**config.mk**
```make
export PLATFORM = ihp-sg13g2
export DESIGN_NAME = rr_arbiter
export DESIGN_NICKNAME = d
export VERILOG_FILES = /design/src/rtl/arb_pkg.sv /design/src/rtl/prio_enc.sv /design/src/rtl/rr_arbiter.sv
export SDC_FILE = /design/constraint.sdc
export NUM_CORES = 1
export LEC_CHECK = 0
export BUFFER_PORTS_ARGS = -buffer_cell sg13g2_buf_2
export CAP_MARGIN = 20
export CORE_AREA = 20 20 83 86
export CTS_BUF_LIST = sg13g2_buf_16
export DETAILED_ROUTE_END_ITERATION = 10
export DIE_AREA = 0 0 103 106
export HOLD_SLACK_MARGIN = 0.08
export MAX_ROUTING_LAYER = Metal4
export PLACE_DENSITY_LB_ADDON = 0.05
export SKIP_LAST_GASP = 1
export SYNTH_ARGS = -nofsm -noshare
export SYNTH_HDL_FRONTEND = slang
export SYNTH_HIERARCHICAL = 1
export SYNTH_SLANG_ARGS = --single-unit
export TNS_END_PERCENT = 20
```
**constraint.sdc**
```tcl
create_clock -name clk -period 1.75 [get_ports clk]
set_input_delay 0.35 -clock clk [delete_from_list [all_inputs] [get_ports clk]]
set_output_delay 0.35 -clock clk [all_outputs]
set_load 0.02 [all_outputs]
```
**src/rtl/arb_pkg.sv**
```systemverilog
// ============================================================================
// Module : arb_pkg
// Shared state type and ptr wrap helper for the round-robin arbiter.
// Rev    : 1.0
// ============================================================================
`default_nettype none

package arb_pkg;

    typedef enum logic [0:0] {
        IDLE = 1'b0,
        BUSY = 1'b1
    } arb_state_t;

    function automatic int next_ptr(input int idx, input int n);
        return (idx == n - 1) ? 0 : idx + 1;
    endfunction

endpackage

`default_nettype wire

```
**src/rtl/prio_enc.sv**
```systemverilog
// ============================================================================
// Module : prio_enc
// Combinational lowest-set-bit priority encoder.
// Rev    : 1.0
// ============================================================================
`default_nettype none

module prio_enc #(
    parameter int N = 8,
    parameter int W = 3
) (
    input  logic [N-1:0] vec,
    output logic [W-1:0] idx,
    output logic         valid
);

    // Scanning downwards lets the lowest set bit overwrite any higher one.
    always_comb begin
        idx = '0;
        for (int i = N - 1; i >= 0; i--) begin
            if (vec[i]) begin
                idx = W'(i);
            end
        end
    end

    assign valid = |vec;

endmodule

`default_nettype wire

```
**src/rtl/rr_arbiter.sv**
```systemverilog
// ============================================================================
// Module : rr_arbiter
// Non-preemptive round-robin arbiter; ARB_TIMEOUT_EN adds a grant watchdog.
// Rev    : 1.0
// ============================================================================
`default_nettype none

module rr_arbiter
    import arb_pkg::*;
#(
    parameter int N_REQ    = 8,
    parameter int IDX_W    = $clog2(N_REQ),
    parameter int MAX_HOLD = 16
) (
    input  logic             clk,
    input  logic             rst_n,
    input  logic [N_REQ-1:0] req,
    input  logic             rel,
    output logic [N_REQ-1:0] gnt,
    output logic [IDX_W-1:0] gnt_idx,
    output logic             busy,
    output logic             timeout
);

    arb_state_t       state;
    arb_state_t       state_nxt;
    logic [IDX_W-1:0] ptr;
    logic [IDX_W-1:0] ptr_nxt;
    logic [N_REQ-1:0] gnt_nxt;
    logic [IDX_W-1:0] idx_nxt;
    logic [N_REQ-1:0] masked_req;
    logic [IDX_W-1:0] masked_idx;
    logic             masked_valid;
    logic [IDX_W-1:0] raw_idx;
    logic             raw_valid;
    logic [IDX_W-1:0] win_idx;
    logic             force_rel;
    logic             do_release;

    always_comb begin
        masked_req = '0;
        for (int i = 0; i < N_REQ; i++) begin
            masked_req[i] = req[i] & (IDX_W'(i) >= ptr);
        end
    end

    prio_enc #(.N(N_REQ), .W(IDX_W)) u_enc_masked (
        .vec   (masked_req),
        .idx   (masked_idx),
        .valid (masked_valid)
    );

    prio_enc #(.N(N_REQ), .W(IDX_W)) u_enc_raw (
        .vec   (req),
        .idx   (raw_idx),
        .valid (raw_valid)
    );

    assign win_idx    = masked_valid ? masked_idx : raw_idx;
    assign do_release = (state == BUSY) && (rel || force_rel);

    always_comb begin
        state_nxt = state;
        gnt_nxt   = gnt;
        idx_nxt   = gnt_idx;
        ptr_nxt   = ptr;
        case (state)
            IDLE: begin
                if (raw_valid) begin
                    state_nxt = BUSY;
                    gnt_nxt   = {{(N_REQ-1){1'b0}}, 1'b1} << win_idx;
                    idx_nxt   = win_idx;
                end
            end
            BUSY: begin
                if (rel || force_rel) begin
                    state_nxt = IDLE;
                    gnt_nxt   = '0;
                    ptr_nxt   = IDX_W'(next_ptr(int'(gnt_idx), N_REQ));
                end
            end
            default: state_nxt = IDLE;
        endcase
    end

    always_ff @(posedge clk or negedge rst_n) begin
        if (!rst_n) begin
            state   <= IDLE;
            gnt     <= '0;
            gnt_idx <= '0;
            ptr     <= '0;
        end else begin
            state   <= state_nxt;
            gnt     <= gnt_nxt;
            gnt_idx <= idx_nxt;
            ptr     <= ptr_nxt;
        end
    end

    assign busy = (state == BUSY);

`ifdef ARB_TIMEOUT_EN
    localparam int HOLD_W = $clog2(MAX_HOLD + 1);

    // hold_cnt is the 1-based number of the BUSY cycle currently in progress.
    logic [HOLD_W-1:0] hold_cnt;
    logic              timeout_r;

    assign force_rel = (state == BUSY) && !rel && (hold_cnt == HOLD_W'(MAX_HOLD));

    always_ff @(posedge clk or negedge rst_n) begin
        if (!rst_n) begin
            hold_cnt  <= '0;
            timeout_r <= 1'b0;
        end else begin
            timeout_r <= force_rel;
            if (state == IDLE) begin
                hold_cnt <= HOLD_W'(1);
            end else if (!do_release) begin
                hold_cnt <= hold_cnt + HOLD_W'(1);
            end
        end
    end

    assign timeout = timeout_r;
`else
    assign force_rel = 1'b0;
    assign timeout   = 1'b0;
`endif

endmodule

`default_nettype wire

```
==> flow_summary.json, run 1 <==
{
  "status": "finished clean",
  "seq_area_frac_synth_pct": 45.4,
  "powerDensity_nw_per_um2": 851,
  "holdPathStages": 2,
  "crit_path_max_fanout": 5,
  "drt_iter0_drc": 29,
  "setup_viol": 0,
  "synth_cell_type_count": 22,
  "cts_buffers": 5,
  "die_height_um": 106,
  "cts_resized": 0,
  "layout_commonest_cell": "buf_2",
  "crit_type": "input port to register",
  "ys_warn_count": 5,
  "drt-wirelength-per-cell_um": 22.1,
  "metal4_length_um": 23,
  "drc": 0,
  "rows": 16,
  "rsz0062_at_grt": "no",
  "gp_congestion": 0.600,
  "layout-drive-gt1-share_pct": 25.2,
  "cts_root_buf": "buf_16",
  "fmax_ghz": 0.706,
  "cts_buffer_depth": 2,
  "vias": 764,
  "postRouteAntennaNets": 0,
  "cts_max_level": 2,
  "ir_worst_vdd_uv": 7990,
  "die_w_um": 103,
  "cap_violations": 0,
  "fin_crit_ns": 1.42,
  "p_leak_nw": 122,
  "crit_path_start_kind": "input port",
  "dp_hpwl_um": 2440,
  "syn_to_final_growth_pct": 26.1,
  "hold_viol_final": 0,
  "io_buffer_count": 22,
  "postSynthCellCount": 107,
  "nets": 147,
  "clkTransAtPathRegs_ns": 0.02,
  "first_pass_iters": 4,
  "antenna_found_initial": 0,
  "hp-class": "register to register",
  "viasPerCell": 5.66,
  "grt_overflow": 0,
  "slew_viol_final": 0,
  "ios": 24,
  "drv_fanout": 0,
  "cp-end-kind": "register",
  "insertedDiodeCount": 0,
  "critPathRequiredTime_ns": 1.74,
  "metal2_length_um": 1760,
  "post-route-period-util_pct": 81.0,
  "maxSlewHeadroom_pct": 89.7,
  "fin_skew_ns": 0.000775,
  "synth_seq_cells": 15,
  "grtUsageTotal_pct": 5.82,
  "grt_first_pass_wirelength_um": 4900,
  "setup_tns_ns": 0,
  "p_total_w": 0.00174,
  "initial_core_util_pct": 42.9,
  "grt_max_degree": 9,
  "grt_pass1_vias": 813,
  "dieArea_um2": 10900,
  "cts_hold_buf": 0,
  "cts_tree": "done",
  "clk_latency_ns": 0.13,
  "cts.sinks": 15,
  "synth_nets": 118,
  "fillers": 224,
  "syn_avg_cell_area_um2": 15.1,
  "reg2reg_depth": 7,
  "totalWireLength_um": 2980,
  "tightest_slew_ns": 0.258,
  "post-cts-setup-buffer-count": 0,
  "final_cell_mix": "buf_2 (22), o21ai_1 (20), dfrbpq_1 (15), nand2_1 (11), nand3_1 (9)",
  "arrival_ns": 1.41,
  "netlist_area_um2": 1620,
  "core_um2": 3770,
  "nWellTaps": 0,
  "metal3WireLength_um": 1190
}
==> layout make-up <==
type / count / area, um2 / share of cell area, %
timing repair buffer: 25 / 221 / 10.8
clock buffer: 5 / 227 / 11.1
sequential: 15 / 735 / 36.0
inverter: 7 / 38.1 / 1.87
multi-input combinational: 81 / 809 / 39.6
clock inverter: 1 / 5.44 / 0.266
tie: 1 / 7.26 / 0.355
==> sequential cells by signal, indices dropped and copies added, names as in the netlist <==
name,flops
gnt,8
ptr,3
busy,1
gnt_idx,3
==> per-stage QoR <==
step	hold WS [ns]	instances	setup slack (ns)	utilization, %	cell area [um2]
floorplan	0.294	107	0.436	-	1620
detailed placement	0.281	129	0.217	48.0	1810
global placement	0.280	129	0.237	48.0	1810
CTS	0.296	135	0.329	54.1	2040
global route	0.310	135	0.198	54.1	2040
finish	0.290	135	0.333	54.1	2040
==> critical path, stage by stage <==
cell and delay (ns):
buf_2 0.07, inv_1 0.03, nor4_1 0.23, or2_1 0.16
nor2b_2 0.04, nand2_1 0.08, mux2_1 0.22, nand2b_1 0.13
o21ai_1 0.11
==> power breakdown <==
part / total [W] / internal, W / switching (W)
sequential: 0.000718 / 0.000642 / 0.0000753
clock: 0.000539 / 0.000416 / 0.000123
combinational: 0.000482 / 0.000210 / 0.000272
total: 0.00174 / 0.00127 / 0.000470
==> cells in the mapped netlist, drive strengths merged <==
master	count	area [um2]
o21ai	20	181
dfrbpq	15	735
nand2	11	79.8
nor2b	10	102
nand3	9	81.6
inv	7	38.1
mux2	5	90.7
a21oi	4	36.3
nand2b	4	36.3
nor2	4	36.3
or2	4	36.3
buf	3	30.8
nor3	3	27.2
nor4	3	54.4
and2	2	18.1
xnor2	2	29.0
tielo	1	7.26
==> metal layers <==
layer,GRT usage (%),part of all wire [%],up-vias
Metal5,-,0,-
Metal4,0,0.77,0
Metal3,5.92,40,10
Metal2,11.5,59,322
Metal1,-,-,432
==> logic make-up (layout without fill, tap and decap cells) <==
kind of cell    Yosys count  after routing  share of synthesized area, %
xor+xnor                  2              2                          1.79
simple gates             50             50                          29.1
other cells               1              1                         0.448
compound gates           24             24                          13.4
mux                       5              5                          5.60
flops                    15             15                          45.4
buf+inv                  10             38                          4.26
==> path summary, 6_finish.rpt <==
path                        start      to  slack (ns)
min reg2reg                gnt[1]  gnt[1]        0.29
max                        req[0]  gnt[2]        0.33
min in group asynchronous   rst_n  gnt[4]        0.47
min                        gnt[1]  gnt[1]        0.29
max reg2reg                ptr[2]  gnt[7]        0.35
max in group asynchronous   rst_n  ptr[0]        0.99
(Power assumes the default switching activity.)
==> run 2: changes to the inputs <==
==> constraint.sdc (replaced) <==
create_clock -name clk -period 1.45 [get_ports clk]
set_input_delay 0.29 -clock clk [delete_from_list [all_inputs] [get_ports clk]]
set_output_delay 0.29 -clock clk [all_outputs]
set_load 0.02 [all_outputs]
==> flow_summary.json, run 2 (synthesis gave the netlist of run 1 again) <==
{
  "maxSlewHeadroom_pct": 91.4,
  "grt_overflow": 0,
  "post-cts-setup-buffer-count": 0,
  "fin_crit_ns": 1.33,
  "die_height_um": 106,
  "crit_chain": "nand3_1 > and2_1 > nor4_2 > nand2_2 > mux2_1 > or2_1 > o21ai_1",
  "powerDensity_nw_per_um2": 1020,
  "slew_viol_final": 0,
  "max_stage_delay_ns": 0.25,
  "holdPathStages": 2,
  "worst-path-buf-inv": 0,
  "cts_max_level": 2,
  "final_cell_mix": "buf_2 (22), o21ai_1 (20), dfrbpq_1 (15), nand3_1 (9), nand2_1 (9)",
  "fmax_ghz": 0.754,
  "critPathRequiredTime_ns": 1.45,
  "initial_core_util_pct": 42.9,
  "nets": 148,
  "core_um2": 3770,
  "crit_path_max_fanout": 8,
  "dp_hpwl_um": 2380,
  "totalWireLength_um": 2960,
  "io_buffer_count": 22,
  "clkTransAtPathRegs_ns": 0.02,
  "drt_iter0_drc": 29,
  "layout-drive-gt1-share_pct": 26.5,
  "grt_pass1_vias": 818,
  "multiInputGateArea_um2": 816,
  "cp-end-kind": "register",
  "ir_worst_vdd_uv": 9140,
  "hp-class": "register to register",
  "dp_cells": 130,
  "cts_buffers": 5,
  "min_to": "gnt[4]",
  "cts_root_buf": "buf_16",
  "rsz0062_at_grt": "no",
  "viasPerCell": 5.65,
  "post-route-period-util_pct": 91.4,
  "crit_path_start_kind": "register",
  "post_dp_cell_area_um2": 1820,
  "r2r_slack_ns": 0.12,
  "antenna_found_initial": 0,
  "drc": 0,
  "grt_first_pass_wirelength_um": 4870,
  "stdcell_count": 136,
  "cts_buffer_depth": 2,
  "timing.rr.start": "ptr[2]",
  "largest_reg_flops": 8,
  "die_w_um": 103,
  "ios": 24,
  "setup_tns_ns": 0,
  "reg.largest.list": "gnt: 8 flops, gnt_idx: 3 flops, ptr: 3 flops",
  "grt_max_degree": 9,
  "grtUsageTotal_pct": 5.96,
  "arrival_ns": 1.32,
  "vias": 769,
  "cts.sinks": 15,
  "cap_violations": 0,
  "cp_top_family": "simple AND/OR/NAND/NOR gates",
  "dieArea_um2": 10900,
  "postRouteAntennaNets": 0,
  "hold_viol_final": 0,
  "first_pass_iters": 3,
  "crit_type": "register to register",
  "fin_skew_ns": 0.000560,
  "hold_path.startpoint": "gnt[4]",
  "layout_commonest_cell": "buf_2",
  "status": "finished clean",
  "regMostFlops": "gnt",
  "reg2reg_depth": 7,
  "p_leak_nw": 122,
  "seqCellArea_um2": 735,
  "rows": 16,
  "gp_congestion": 0.601,
  "nWellTaps": 0,
  "fillers": 210,
  "reg2reg_to": "gnt[0]",
  "drt-wirelength-per-cell_um": 21.8,
  "cts_tree": "done",
  "setup_viol": 0,
  "drv_fanout": 0,
  "tightest_slew_ns": 0.216,
  "clk_latency_ns": 0.13,
  "final_area_um2": 2060,
  "insertedDiodeCount": 0,
  "cp_slowest_cell": "dfrbpq_1",
  "syn_to_final_growth_pct": 27.0
}
[run 2: how the worst max path moves through the flow]
stage / slack [ns] / from / depth (start not counted) / endpoint
finish: 0.12 / ptr[2] / 7 / gnt[0]
global route: 0.03 / ptr[2] / 7 / gnt[5]
CTS: 0.06 / ptr[2] / 7 / gnt[4]
detailed placement: 0.06 / req[0] / 9 / gnt[4]
global placement: 0.06 / req[2] / 9 / gnt[5]
floorplan: 0.20 / req[0] / 8 / gnt[4]
[run 2: timing repair]
action                     4_1_cts  5_1_grt
setup endpoints to repair        0        6
hold buffers                     0        0
gates resized for setup          0        2
[run 2: stage by stage]
step / hold slack [ns] / power [W] / util [%] / setup WS [ns]
final: 0.291 / 0.00210 / 54.5 / 0.125
after global routing: 0.309 / 0.00222 / 54.5 / 0.0313
after global placement: 0.281 / 0.00146 / 48.2 / 0.0577
after detailed placement: 0.280 / 0.00146 / 48.2 / 0.0556
after floorplan: 0.294 / 0.00128 / - / 0.196
after CTS: 0.291 / 0.00212 / 54.3 / 0.0633
[run 2: worst register-to-register path, stage by stage, from the launching register on]
cell	delay, ns
dfrbpq_1	0.25
nand3_1	0.11
and2_1	0.12
nor4_2	0.17
nand2_2	0.11
mux2_1	0.19
or2_1	0.15
o21ai_1	0.10
[run 2: final cells by class]
type	instances	share of cell area [%]
flip-flops and latches	15	35.7
inverters	7	1.85
multi-input cells	81	39.7
clock buffers	5	11.0
tie cells	1	0.353
clock inverters	1	0.265
repair buffers	26	11.1
[run 2: layer usage]
layer	wire length, um	vias to the layer above	global-route usage (%)
Metal5	0	-	-
Metal4	13	0	0
Metal3	1210	4	6.09
Metal2	1730	332	11.7
Metal1	-	433	-
[run 2: power by group]
| group | switching (W) | total [W] | internal, W |
|---|---|---|---|
| sequential | 0.0000902 | 0.000866 | 0.000775 |
| combinational | 0.000333 | 0.000590 | 0.000257 |
| clock | 0.000145 | 0.000648 | 0.000502 |
| total | 0.000568 | 0.00210 | 0.00153 |
==> run 3: changes to the inputs <==
--- a/config.mk
+++ b/config.mk
@@ -5,6 +5,7 @@
 export SDC_FILE = /design/constraint.sdc
 export NUM_CORES = 1
 export LEC_CHECK = 0
+export ABC_AREA = 1
 export BUFFER_PORTS_ARGS = -buffer_cell sg13g2_buf_2
 export CAP_MARGIN = 20
 export CORE_AREA = 20 20 83 86
==> flow_summary.json, run 3 <==
{
  "status": "finished clean",
  "hp-class": "register to register",
  "crit_type": "register to register",
  "fin_crit_ns": 1.28,
  "ir_worst_vdd_uv": 7540,
  "postRouteAntennaNets": 0,
  "ios": 24,
  "clkTransAtPathRegs_ns": 0.02,
  "cap_violations": 0,
  "synth_top_flop_cell": "dfrbpq_1",
  "seq_area_frac_synth_pct": 39.7,
  "cpMostUsedCell": "nand2_1",
  "max_stage_delay_ns": 0.21,
  "powerDensity_nw_per_um2": 1020,
  "regMostFlops": "gnt",
  "critPathRequiredTime_ns": 1.46,
  "cts_buffer_depth": 2,
  "nWellTaps": 0,
  "yosysTopAreaCell": "dfrbpq_1",
  "p_leak_nw": 106,
  "cp-end-kind": "register",
  "drv_fanout": 0,
  "power_frac_comb_pct": 33.7,
  "p_sw_w": 0.000729,
  "setup_tns_ns": 0,
  "synth_seq_cells": 15,
  "viasPerCell": 5.14,
  "rsz0062_at_grt": "no",
  "fmax_ghz": 0.779,
  "gp_congestion": 0.619,
  "internal-power_w": 0.00162,
  "yosys-top-cells-count": "nand2_1 (47), inv_1 (18), dfrbpq_1 (15)",
  "cts_max_level": 2,
  "crit_path_start_kind": "register",
  "fin_skew_ns": 0.00135,
  "crit_chain": "buf_1 > nand2b_1 > a21oi_1 > nor2_2 > nor2b_2 > nand2_2 > inv_4 > nand2_1 > a21oi_2 > nand2_1 > nand2_1",
  "first_pass_iters": 4,
  "dieArea_um2": 10900,
  "cts_root_buf": "buf_16",
  "layout-drive-gt1-share_pct": 34.1,
  "post_dp_cell_area_um2": 2060,
  "arrival_ns": 1.30,
  "insertedDiodeCount": 0,
  "slew_viol_final": 0,
  "die_height_um": 106,
  "grtUsageTotal_pct": 6.71,
  "drt_iter0_drc": 37,
  "stdcell_count": 176,
  "synth.top_cell.area_share_pct": 39.7,
  "initial_core_util_pct": 49.0,
  "nets": 188,
  "dp_hpwl_um": 2670,
  "cts_hold_buf": 0,
  "grt_pass1_vias": 1001,
  "seqPwrFrac_pct": 38.4,
  "final_area_um2": 2300,
  "synth_cell_type_count": 23,
  "postSynthCellCount": 146,
  "maxSlewHeadroom_pct": 90.9,
  "syn_avg_cell_area_um2": 12.7,
  "layout_commonest_cell": "nand2_1",
  "post-route-period-util_pct": 88.6,
  "cts_buffers": 5,
  "synth.area.top_cells": "dfrbpq_1 (40%), nand2_1 (18%), nand2_2 (7.1%)",
  "tightest_slew_ns": 0.228,
  "rows": 16,
  "antenna_found_initial": 0,
  "cts.sinks": 15,
  "final_cell_mix": "nand2_1 (45), buf_2 (22), inv_1 (19), dfrbpq_1 (15), nand2_2 (14)",
  "grt_overflow": 0,
  "dp_cells": 170,
  "cts_tree": "done",
  "netlist_area_um2": 1850,
  "syn_to_final_growth_pct": 24.5,
  "die_w_um": 103,
  "largest_reg_flops": 8,
  "hold_viol_final": 0,
  "totalWireLength_um": 3310,
  "ys_warn_count": 5,
  "switching_share_pct": 31.0,
  "grt_first_pass_wirelength_um": 5640,
  "yosysMostFrequentCell": "nand2_1",
  "grt_max_degree": 9,
  "clk_latency_ns": 0.13,
  "drc": 0,
  "vias": 905,
  "crit_path_max_fanout": 6,
  "post-cts-setup-buffer-count": 0,
  "reg.largest.list": "gnt: 8 flops, gnt_idx: 3 flops, ptr: 3 flops",
  "synth_nets": 157,
  "pwr-share-clk_pct": 27.9,
  "drt-wirelength-per-cell_um": 18.8,
  "cp_slowest_cell": "dfrbpq_1",
  "io_buffer_count": 22,
  "core_um2": 3770,
  "setup_viol": 0
}
## run 3: changes by cell type after synthesis, moves of 4 or more
cell	before	now
nand2_1	11	47
o21ai_1	20	6
nand2_2	0	12
inv_1	7	18
nand3_1	9	0
nor2_1	2	10
mux2_1	5	0
or2_1	4	0
## run 3: area by class of cell
class	count	area (um2)
Clock buffer	5	227
Sequential cell	15	735
Timing Repair Buffer	25	221
Inverter	24	152
Fill cell	219	1470
Tie cell	1	7.26
Multi-Input combinational cell	105	956
Clock inverter	1	5.44
## run 3: final timing paths
check                        from  endpoint  slack, ns  cells past startpoint
max                        ptr[2]    gnt[6]       0.17                     11
max in group asynchronous   rst_n    gnt[0]       0.75                      2
min reg2reg                gnt[0]    gnt[0]       0.29                      2
max reg2reg                ptr[2]    gnt[6]       0.17                     11
min                        gnt[0]    gnt[0]       0.29                      2
min in group asynchronous   rst_n    ptr[2]       0.40                      1
## run 3: through the flow
step,hold WS [ns],setup WS [ns],total power [W],util [%]
floorplan,0.289,0.260,0.00144,-
global placement,0.281,0.0793,0.00168,54.7
detailed placement,0.285,0.0723,0.00169,54.7
CTS,0.290,0.0846,0.00236,60.9
global route,0.306,0.00752,0.00250,61.1
finish,0.287,0.166,0.00235,61.1
## run 3: per-layer routing
layer	part of all wire [%]	GRT usage, %	wire [um]	vias up
Metal3	46	8.23	1540	7
Metal2	53	11.3	1750	383
Metal1	-	-	-	515
Metal4	0.72	0	24	0
Metal5	0	-	0	-
## run 3: cells by family (layout without fill, tap and decap cells)
logic type             Yosys count  count (layout)  share of synthesized area, %
AND/OR/NAND/NOR                 89              89                          42.3
buffers and inverters           25              55                          8.63
AO/OA/AOI/OAI                   15              15                          8.24
flip-flops                      15              15                          39.7
other                            1               1                         0.392
XOR/XNOR                         1               1                         0.784
## run 3: power by group through the flow
stage / sequential (W) / clock [W] / combinational (W)
final: 0.000901 / 0.000655 / 0.000791
after global routing: 0.000919 / 0.000681 / 0.000895
after CTS: 0.000905 / 0.000662 / 0.000796
after detailed placement: 0.000910 / 0 / 0.000782
after global placement: 0.000902 / 0 / 0.000778
after floorplan: 0.000971 / 0 / 0.000470
## run 3: timing repair
item | in CTS | in global routing
endpoints found under the hold margin | 0 | 0
endpoints found under the setup margin | 0 | 9
gates resized for setup | 0 | 2
## run 3: critical path, delay by kind of cell (launching register included)
family	cells	cell delay, ns
AO/OA/AOI/OAI	2	0.18
buffers and inverters	2	0.18
flip-flops	1	0.21
AND/OR/NAND/NOR	7	0.60
